$ cat config.mk
export PLATFORM = ihp-sg13g2
export DESIGN_NAME = rr_burst_arbiter
export DESIGN_NICKNAME = d
export VERILOG_FILES = /design/src/rtl/rr_burst_arbiter.sv
export SDC_FILE = /design/constraint.sdc
export NUM_CORES = 1
export LEC_CHECK = 0
export BUFFER_PORTS_ARGS = -buffer_cell sg13g2_buf_1
export CAP_MARGIN = 10
export CORE_AREA = 20 20 83 86
export CTS_BUF_LIST = sg13g2_buf_16
export DETAILED_ROUTE_END_ITERATION = 6
export DIE_AREA = 0 0 103 106
export PLACE_DENSITY = 0.62
export SYNTH_ARGS = -nofsm -noshare
export SYNTH_HDL_FRONTEND = slang
export SYNTH_SLANG_ARGS = --single-unit
$ cat constraint.sdc
create_clock -name clk_i -period 1.24 [get_ports clk_i]
set_input_delay 0.062 -clock clk_i [delete_from_list [all_inputs] [get_ports clk_i]]
set_output_delay 0.062 -clock clk_i [all_outputs]
set_load 0.02 [all_outputs]
$ cat src/rtl/rr_burst_arbiter.sv
// Round-robin burst arbiter: holds a one-hot grant for a whole burst (until last
// is accepted or the requester drops out) and drives the AND-OR mux it selects.

module rr_burst_arbiter_lane #(
  parameter int DATA_W = 8
) (
  input  logic              sel,
  input  logic              req,
  input  logic              last,
  input  logic [DATA_W-1:0] data,
  output logic              sel_req,
  output logic              sel_last,
  output logic [DATA_W-1:0] sel_data
);
  assign sel_req  = sel & req;
  assign sel_last = sel & last;
  assign sel_data = data & {DATA_W{sel}};
endmodule

module rr_burst_arbiter #(
  parameter int N_REQ  = 4,
  parameter int DATA_W = 8
) (
  input  logic                    clk_i,
  input  logic                    rst_ni,
  input  logic [N_REQ-1:0]        req_i,
  input  logic [N_REQ*DATA_W-1:0] data_i,
  input  logic [N_REQ-1:0]        last_i,
  output logic [N_REQ-1:0]        gnt_o,
  output logic                    valid_o,
  output logic [DATA_W-1:0]       data_o,
  output logic                    last_o,
  input  logic                    ready_i,
  output logic                    busy_o
);
  localparam int PTR_W = (N_REQ > 1) ? $clog2(N_REQ) : 1;

  typedef enum logic {IDLE, GRANT} state_t;

  state_t                         state_q, state_d;
  logic [PTR_W-1:0]               ptr_q, ptr_d;
  logic [N_REQ-1:0]               gnt_q, gnt_d;
  logic [PTR_W-1:0]               win_idx, scan_idx, gnt_idx;
  logic                           release_grant;
  logic [N_REQ-1:0]               lane_req, lane_last;
  logic [N_REQ-1:0][DATA_W-1:0]   lane_data;

  for (genvar k = 0; k < N_REQ; k++) begin : g_lane
    rr_burst_arbiter_lane #(.DATA_W(DATA_W)) u_lane (
      .sel      (gnt_q[k]),
      .req      (req_i[k]),
      .last     (last_i[k]),
      .data     (data_i[k*DATA_W +: DATA_W]),
      .sel_req  (lane_req[k]),
      .sel_last (lane_last[k]),
      .sel_data (lane_data[k])
    );
  end

  assign gnt_o   = gnt_q;
  assign busy_o  = (state_q == GRANT);
  assign valid_o = |lane_req;
  assign last_o  = |lane_last;

  always_comb begin
    data_o = '0;
    for (int k = 0; k < N_REQ; k++) data_o = data_o | lane_data[k];
  end

  // Scan from the furthest offset down so the requester closest to ptr wins.
  always_comb begin
    win_idx  = '0;
    scan_idx = '0;
    for (int i = N_REQ - 1; i >= 0; i--) begin
      scan_idx = PTR_W'((int'(ptr_q) + i) % N_REQ);
      if (req_i[scan_idx]) win_idx = scan_idx;
    end
  end

  always_comb begin
    gnt_idx = '0;
    for (int k = 0; k < N_REQ; k++) if (gnt_q[k]) gnt_idx = PTR_W'(k);
  end

  // Dropping the request while granted counts as an abandon and frees the channel.
  assign release_grant = (state_q == GRANT) && (!valid_o || (ready_i && last_o));

  always_comb begin
    state_d = state_q;
    gnt_d   = gnt_q;
    ptr_d   = ptr_q;
    case (state_q)
      IDLE: begin
        if (|req_i) begin
          state_d = GRANT;
          gnt_d   = N_REQ'(1) << win_idx;
        end
      end
      GRANT: begin
        if (release_grant) begin
          state_d = IDLE;
          gnt_d   = '0;
          ptr_d   = (gnt_idx == PTR_W'(N_REQ - 1)) ? '0 : gnt_idx + PTR_W'(1);
        end
      end
      default: begin
        state_d = IDLE;
        gnt_d   = '0;
      end
    endcase
  end

  always_ff @(posedge clk_i) begin
    if (!rst_ni) begin
      state_q <= IDLE;
      gnt_q   <= '0;
      ptr_q   <= '0;
    end else begin
      state_q <= state_d;
      gnt_q   <= gnt_d;
      ptr_q   <= ptr_d;
    end
  end
endmodule

==> Word level (Yosys, flattened, before mapping) <==
Index checks and enable logic that the tools add are counted.
{ "op_classes": {"add_sub_neg": 4, "order_cmp": 4, "eq_ne": 3, "n_shift": 1, "muxes": 22, "n_bitwise": 16, "reduce_logical": 9} }
{ "ops": {"columns": ["op", "n"], "rows": [
  ["$and 8x8->8", 4],
  ["$or 8x8->8", 3],
  ["$mux 2", 7],
  ["$lt 2x3->1 const B", 4],
  ["$reduce_or 4->1", 3],
  ["$and 1x1->1", 8],
  ["$bmux 1 s2", 4],
  ["$mux 4", 2],
  ["$pmux 4 s2", 1],
  ["$mux 1", 7],
  ["$add 2x1->2 const B", 2],
  ["$add 2x2->2 const B", 2],
  ["$reduce_and 2->1", 2],
  ["$shl 1x2->4 const A", 1],
  ["$eq 2x2->1 const B", 1],
  ["$logic_and 1x1->1", 2],
  ["$ne 2x1->1 const B", 1],
  ["$ne 2x2->1 const B", 1],
  ["$pmux 1 s2", 1],
  ["$logic_not 1->1", 1],
  ["$logic_or 1x1->1", 1],
  ["$not 1->1", 1]
]} }
{ "word_totals": {"reg_bits": 7, "in_bits": 43, "output_inout_bits": 15, "wordCells": 62} }

==> Longest topological paths before layout <==
Gate-level depths: netlist (run 1).
{ "depth": {"depth_word": 10, "ltp_mapped": 6, "ltp_nobuf": 5} }

==> By module <==
A second synthesis (run 1) with hierarchy kept.
{ "unflattened": {"hier_cells": 108, "hier_area_um2": 1329.9} }
{ "by_module_without_submodules": {"columns": ["module", "n_inst", "cells_each", "area_each_um2", "seq_area_each_um2"], "rows": [
  ["rr_burst_arbiter", 1, 68, 967.0, 342.9],
  ["rr_burst_arbiter_lane", 4, 10, 90.7, 0.0]
]} }

==> Worst setup path before layout (run 1) <==
OpenSTA, ideal clock, no wires.
{ "synth_path": {"kind": "reg-to-reg", "startpoint": "register gnt_q[0], in the netlist gnt_o[0]", "endpoint": "register ptr_q[1]", "setup_ns": 0.120, "t_arrival_ns": 0.840, "t_required_ns": 1.120, "setup_slack_ns": 0.280, "stages_incl_launch_ff": 7, "n_path_buf": 1, "synth_period_minus_slack_ns": 0.960, "path_cell_list": "dfrbpq_1 -> buf_16 -> a22oi_1 -> nand2_2 -> a21oi_2 -> mux2_1 -> nor2_1"} }
{ "synth_via": {"elab_chain_cells": 6, "elab_cells_between_ends": 9, "classes_between": "bitwise: 2; reduce/logical: 7"} }
{ "synth_lines": {"columns": ["item", "line_no", "rtl"], "rows": [
  ["start: declaration", "42", "logic [N_REQ-1:0] gnt_q, gnt_d;"],
  ["start signal: assignment", "120", "gnt_q <= gnt_d;"],
  ["$and 1x1->1", "15", "assign sel_req = sel & req;"],
  ["$reduce_or 4->1", "62", "assign valid_o = |lane_req;"],
  ["named net valid_o", "30", "output logic valid_o,"],
  ["$logic_not 1->1", "86", "assign release_grant = (state_q == GRANT) && (!valid_o || (ready_i && last_o));"],
  ["$logic_or 1x1->1", "86", null],
  ["$logic_and 1x1->1", "86", null],
  ["$reduce_and 2->1 (no source line)", null, null],
  ["end signal: assignment", "121", "ptr_q <= ptr_d;"],
  ["end: declaration", "41", "logic [PTR_W-1:0] ptr_q, ptr_d;"]
]} }
The timed path passes the listed nets, and every way through them passes these cells.
A chain may end at the register's enable or synchronous reset.

==> Final worst setup path (run 1) <==
{ "layout_path": {"startpoint": "register gnt_q[3], in the netlist gnt_o[3]", "endpoint": "register ptr_q[1]"} }
{ "layout_via": {"elab_chain_cells": 6, "elab_cells_between_ends": 13, "classes_between": "add/sub: 1; eq/ne: 1; mux: 2; bitwise: 2; reduce/logical: 7"} }
{ "layout_lines": {"columns": ["item", "line_no"], "rows": [
  ["$and 1x1->1 (on tied branches)", "15, 16"],
  ["$reduce_or 4->1 (on tied branches)", "62, 63"],
  ["$logic_not 1->1 or $logic_and 1x1->1 (tied branches)", "86"],
  ["$logic_or 1x1->1", "86"],
  ["$logic_and 1x1->1", "86"],
  ["$reduce_and 2->1 (no source line)", null]
]} }
Parallel ways exist; a longest one is shown, timed or not.

==> flow_metrics.env, run 1 <==
export IMPL_status="finished clean"
export IMPL_nNetsFinal=198
export IMPL_critPathRequiredTime_ps=1240
export IMPL_root_buffer="buf_16"
export IMPL_final_setup_viol_count=0
export IMPL_p_per_area_nw_per_um2=583
export IMPL_area_growth_pct=44.9
export IMPL_holdBufCountCts=0
export IMPL_final_cell_area_um2=1720
export IMPL_ant_nets=0
export IMPL_fmax_ghz=1.02
export IMPL_ys_ff_latch=7
export IMPL_switchingPower_uw=231
export IMPL_ys_types=25
export IMPL_cts_sinks=7
export IMPL_core_area_um2=3770
export IMPL_cts_htree_levels=1
export IMPL_num_vias=878
export IMPL_antennaDiodeCount=0
export IMPL_holdWs_ps=146
export IMPL_synthTopCellsByArea="dfrbpq_1, a22oi_1, nand2_1, o21ai_1, buf_1"
export IMPL_min_path_cells=3
export IMPL_p_leak_uw=0.135
export IMPL_layout_drive_gt1_share=0.0714
export IMPL_critPathArrivalTime_ps=980
export IMPL_first_iter_violations=37
export IMPL_max_stage_delay_ps=230
export IMPL_synth_top_area_cell="dfrbpq_1"
export IMPL_ys_seq_area_frac=0.290
export IMPL_cp_top_family="compound AO/OA/AOI/OAI gates"
export IMPL_synthSimpleGateAreaFrac=0.218
export IMPL_worstHoldPathType="in -> reg"
export IMPL_portBuffers=57
export IMPL_wl_per_cell_um=26.0
export IMPL_post_cts_resized=0
export IMPL_numCtsBuffers=3
export IMPL_die_area_um2=10900
export IMPL_hold_viol=0
export IMPL_worstPathCellList="a22oi_1 > a21o_2 > a21oi_2 > mux2_1 > nor2_1"
export IMPL_synth_top_area_frac=0.290
export IMPL_syn_inst=91
export IMPL_maxSlewHeadroom=0.919
export IMPL_cts_tree="built"
export IMPL_r2r_start="gnt_o[3]"
export IMPL_synthMuxAreaShare=0.0306
export IMPL_syn_cell_area_um2=1180
export IMPL_power_internal_uw=769
export IMPL_endpoint_kind="flip-flop"
export IMPL_yosys_warnings=1
export IMPL_tapCellCount=0
export IMPL_seqPwrFrac=0.347
export IMPL_crit_type="reg -> reg"
export IMPL_finalCritPeriodShare=0.794
export IMPL_fp_dieW_um=103
export IMPL_synth_most_common_cell="a22oi_1"
export IMPL_grt_overflow_total=0
export IMPL_postCtsSetupRepairBufs=0
export IMPL_p_clk_frac=0.443
export IMPL_antenna_found_initial=0
export IMPL_synth_ff_type="dfrbpq_1"
export IMPL_r2r_end="ptr_q[1]"
export IMPL_first_pass_iters=4
export IMPL_start_kind="flip-flop"
export IMPL_cap_viol_max_count=0
export IMPL_tightest_slew_ps=203
export IMPL_grt_start_max_net_pins=9
export IMPL_worst_r2r_path_depth=5
export IMPL_setup_tns_ps=0
export IMPL_min_to="gnt_o[0]"
export IMPL_grt_total_usage=0.0513
export IMPL_syn_area_per_cell_um2=13.0
export IMPL_combPwrFrac=0.210
export IMPL_ioPinCount=58
export IMPL_period_minus_slack_ps=984
export IMPL_p_sw_frac=0.231
export IMPL_place_congestion=0.527
export IMPL_drv_fanout=0
export IMPL_drcViolationCount=0
export IMPL_clk_pin_slew_ps=20
export IMPL_rsz0062_at_grt="false"
export IMPL_clock_latency_ps=120
export IMPL_die_h_um=106
export IMPL_place_area_um2=1570
export IMPL_synth_compound_area_frac=0.336
export IMPL_synthXorXnorAreaFrac=0
export IMPL_maxSlewViolCount=0
export IMPL_grt_pass1_wl_mm=6.00
export IMPL_rrSetupSlack_ps=260
export IMPL_path_buf_inv=0
export IMPL_dp_hpwl_mm=3.43
export IMPL_row_count=16
export IMPL_cts_buffer_depth=2
export IMPL_slowest_stage="dfrbpq_1"
export IMPL_synthTopCellsByCount="a22oi_1, nand2_1, buf_1, dfrbpq_1, inv_1"
export IMPL_ir_drop_mv=1.37
export IMPL_grt_pass1_vias=902
export IMPL_fin_skew_ps=0.282
export IMPL_cp_max_fo=7
export IMPL_viasPerCell=5.70
export IMPL_synth_comb_area_leader="compound AO/OA/AOI/OAI gates"
export IMPL_routed_wl_mm=4.00
export IMPL_min_delay_start="rst_ni"
export IMPL_start_util=0.314
worst max-delay path by stage:
| stage | startpoint | cells past startpoint | to | slack, ps |
|---|---|---|---|---|
| 2_1_floorplan | gnt_o[0] | 6 | ptr_q[1] | 280 |
| 3_3_place_gp | gnt_o[0] | 5 | ptr_q[1] | 310 |
| 3_5_place_dp | gnt_o[2] | 5 | ptr_q[1] | 270 |
| 4_1_cts | gnt_o[2] | 5 | ptr_q[1] | 260 |
| 5_1_grt | gnt_o[2] | 5 | ptr_q[1] | 200 |
| 6_report | gnt_o[3] | 5 | ptr_q[1] | 260 |
kinds of logic (layout without fill, tap and decap cells):
kind of cell           after synthesis  in the layout
AO/OA/AOI/OAI                       36             36
AND/OR/NAND/NOR                     29             29
buffers and inverters               16             73
flip-flops                           7              7
multiplexers                         2              2
other                                1              7
sequential cells by signal (all words and copies together), names as in the netlist:
| name | cells |
|---|---|
| gnt_o | 4 |
| ptr_q | 2 |
| busy_o | 1 |
final cells by class:
type                    count  area (µm²)
fillers                   253        2060
inverters                   8        45.4
multi-input cells          67         693
clock inverters             1        5.44
repair buffers             61         443
tie cells                   7        50.8
clock buffers               3         136
flip-flops and latches      7         343
cells in the final DEF, fill, tap and decap left out, drive strengths merged, types with 3 or more instances in the layout:
cell type	n
tiehi	7
a22oi	20
a21oi	4
o21ai	6
inv	9
a21o	5
nand2	11
buf	64
dfrbpq	7
nor3	3
nor2	6
nor2b	5
stage by stage:
step	utilization	setup WS (ps)	std cells	total power, µW
after global routing	0.455	201	154	1030
after floorplan	-	280	97	487
after detailed placement	0.417	272	150	558
after CTS	0.455	257	154	1000
final	0.455	256	154	1000
after global placement	0.417	306	150	554
worst register-to-register path, delay by kind of cell, from the launching register on:
kind	cells	stage delay [ps]
AOI/OAI and AO/OA	3	400
DFF	1	230
muxes	1	180
and+or+nand+nor	1	50
power by group through the flow:
stage	combinational [µW]	sequential [µW]	clock, µW
after global routing	232	349	453
after detailed placement	209	348	0
final	210	347	443
after CTS	211	347	447
after global placement	207	347	0
after floorplan	142	345	0
metal layers:
| layer | vias to the layer above | wire [µm] | GRT usage | share of wire |
|---|---|---|---|---|
| Metal2 | 404 | 2400 | 0.154 | 0.60 |
| Metal3 | 25 | 1480 | 0.0632 | 0.37 |
| Metal5 | - | 0 | 0 | 0 |
| Metal4 | 0 | 122 | 0.00230 | 0.030 |
| Metal1 | 449 | - | - | - |
No activity file was read; power rests on OpenSTA's default activity.
==> inputs of run 2 (changes only) <==
--- a/config.mk
+++ b/config.mk
@@ -11,7 +11,7 @@
 export CTS_BUF_LIST = sg13g2_buf_16
 export DETAILED_ROUTE_END_ITERATION = 6
 export DIE_AREA = 0 0 103 106
-export PLACE_DENSITY = 0.62
+export PLACE_DENSITY = 0.65
 export SYNTH_ARGS = -nofsm -noshare
 export SYNTH_HDL_FRONTEND = slang
 export SYNTH_SLANG_ARGS = --single-unit
==> constraint.sdc (replaced) <==
create_clock -name clk_i -period 0.8 [get_ports clk_i]
set_input_delay 0.04 -clock clk_i [delete_from_list [all_inputs] [get_ports clk_i]]
set_output_delay 0.04 -clock clk_i [all_outputs]
set_load 0.02 [all_outputs]
==> run 2 against run 1 <==
The run now ends with negative setup slack unresolved; clock power up 54%; die area unchanged; clock-buffer cell count unchanged; via count up 10%; maximum frequency up 6.4%; combinational power up 100%; critical path depth unchanged; cell count up 16%; routed wire length up 7.1%; worst hold slack worse by 18 ps; critical endpoint unchanged; largest cell class is now buffers; highest routed layer unchanged.
==> flow_metrics.env, run 2 (synthesized netlist as in run 1, its figures left out) <==
export IMPL_routed_wl_mm=4.29
export IMPL_final_setup_viol_count=6
export IMPL_ioPinCount=58
export IMPL_r2r_start="gnt_o[3]"
export IMPL_power_uw=1650
export IMPL_wl_metal4_um=235
export IMPL_min_to="gnt_o[0]"
export IMPL_crit_type="reg -> reg"
export IMPL_rrSetupSlack_ps=-120
export IMPL_finalCritPeriodShare=1.16
export IMPL_ir_drop_mv=13.2
export IMPL_critPathArrivalTime_ps=920
export IMPL_min_path_cells=3
export IMPL_cap_viol_max_count=0
export IMPL_setup_slack_ps=-125
export IMPL_grt_total_usage=0.0542
export IMPL_cts_buffer_depth=2
export IMPL_startpoint="gnt_o[3]"
export IMPL_layout_commonest_cell="buf_1"
export IMPL_clk_pin_slew_ps=20
export IMPL_fin_skew_ps=0.155
export IMPL_row_count=16
export IMPL_largest_reg_flops=4
export IMPL_maxSlewViolCount=0
export IMPL_cts_sinks=7
export IMPL_layout_drive_gt1_share=0.223
export IMPL_cts_tree="built"
export IMPL_wl_metal3_mm=1.39
export IMPL_failed_checks="negative setup slack"
export IMPL_rsz0062_at_grt="true"
export IMPL_ant_nets=0
export IMPL_max_stage_delay_ps=190
export IMPL_die_area_um2=10900
export IMPL_slowest_stage="dfrbpq_2"
export IMPL_cp_top_family="compound AO/OA/AOI/OAI gates"
export IMPL_root_buffer="buf_16"
export IMPL_numCtsBuffers=3
export IMPL_first_iter_violations=43
export IMPL_min_delay_start="rst_ni"
export IMPL_tightest_slew_ps=183
export IMPL_antennaDiodeCount=0
export IMPL_start_util=0.314
export IMPL_worst_r2r_path_depth=5
export IMPL_place_area_um2=1720
export IMPL_wl_metal2_mm=2.66
export IMPL_portBuffers=57
export IMPL_final_cell_area_um2=2040
export IMPL_period_minus_slack_ps=925
export IMPL_cp_max_fo=4
export IMPL_viasPerCell=5.42
export IMPL_endpoint_kind="flip-flop"
export IMPL_grt_pass1_vias=905
export IMPL_critPathRequiredTime_ps=800
export IMPL_holdWs_ps=128
export IMPL_status="complete, but fails checks"
export IMPL_worstHoldPathType="in -> reg"
export IMPL_grt_overflow_total=0
export IMPL_final_cell_mix="buf_1, a22oi_1, buf_2"
export IMPL_r2r_end="ptr_q[1]"
export IMPL_path_buf_inv=0
export IMPL_area_growth_pct=72.1
export IMPL_cts_htree_levels=1
export IMPL_first_pass_iters=4
export IMPL_p_per_area_nw_per_um2=810
export IMPL_core_area_um2=3770
export IMPL_pre_cts_ws_ps=-122
export IMPL_grt_start_max_net_pins=9
export IMPL_wl_per_cell_um=23.9
export IMPL_fmax_ghz=1.08
export IMPL_p_leak_uw=0.125
export IMPL_worstPathCellList="a22oi_1 > a21o_2 > a21oi_2 > mux2_1 > nor2_2"
export IMPL_fp_dieW_um=103
export IMPL_antenna_found_initial=0
export IMPL_clock_latency_ps=120
export IMPL_holdBufCountCts=0
export IMPL_start_kind="flip-flop"
export IMPL_dp_hpwl_mm=3.65
export IMPL_place_congestion=0.514
export IMPL_hold_viol=0
export IMPL_drcViolationCount=0
export IMPL_tapCellCount=0
export IMPL_setup_tns_ps=-557
export IMPL_num_vias=970
export IMPL_drv_fanout=0
export IMPL_nNetsFinal=223
export IMPL_maxSlewHeadroom=0.927
export IMPL_grt_pass1_wl_mm=6.21
export IMPL_fill_cells=219
export IMPL_die_h_um=106
[run 2: layout make-up]
cell class | count | area, µm² | area share
Multi-Input combinational cell | 67 | 717 | 0.351
Tie cell | 7 | 50.8 | 0.0249
Clock inverter | 1 | 5.44 | 0.00267
Clock buffer | 3 | 136 | 0.0667
Timing Repair Buffer | 86 | 731 | 0.359
Sequential cell | 7 | 354 | 0.173
Inverter | 8 | 45.4 | 0.0222
[run 2: worst register-to-register path: cells and delay by family (launching register included)]
family          cells  stage delay (ps)
compound gates      3              380
mux                 1              190
simple gates        1               40
flops               1              190
[run 2: how the worst max path moves through the flow]
stage / depth (start not counted) / end / slack (ps)
after global placement: 6 / gnt_o[2] / -80
after floorplan: 6 / ptr_q[1] / -150
after CTS: 5 / ptr_q[1] / -120
after global routing: 5 / ptr_q[1] / -170
final: 5 / ptr_q[1] / -120
after detailed placement: 5 / ptr_q[1] / -120
[run 2: what timing repair did]
item | 4_1_cts | 5_1_grt
setup buffers | 7 | 5
gates cloned | 0 | 0
resized for setup | 30 | 4
pin swaps | 10 | 12
endpoints found under the setup margin | 14 | 17
[run 2: per-layer routing]
| metal | part of all wire | GRT usage |
|---|---|---|
| Metal2 | 0.62 | 0.173 |
| Metal5 | 0 | 0 |
| Metal4 | 0.055 | 0 |
| Metal3 | 0.32 | 0.0616 |
[run 2: power breakdown]
group          internal [µW]  switching [µW]
Combinational            205             224
Clock                    548             135
Sequential               520            18.8
[run 2: per-stage QoR]
stage,utilization,cells
finish,0.540,179
global route,0.540,179
CTS,0.535,181
detailed placement,0.456,170
global placement,0.456,170
floorplan,-,97
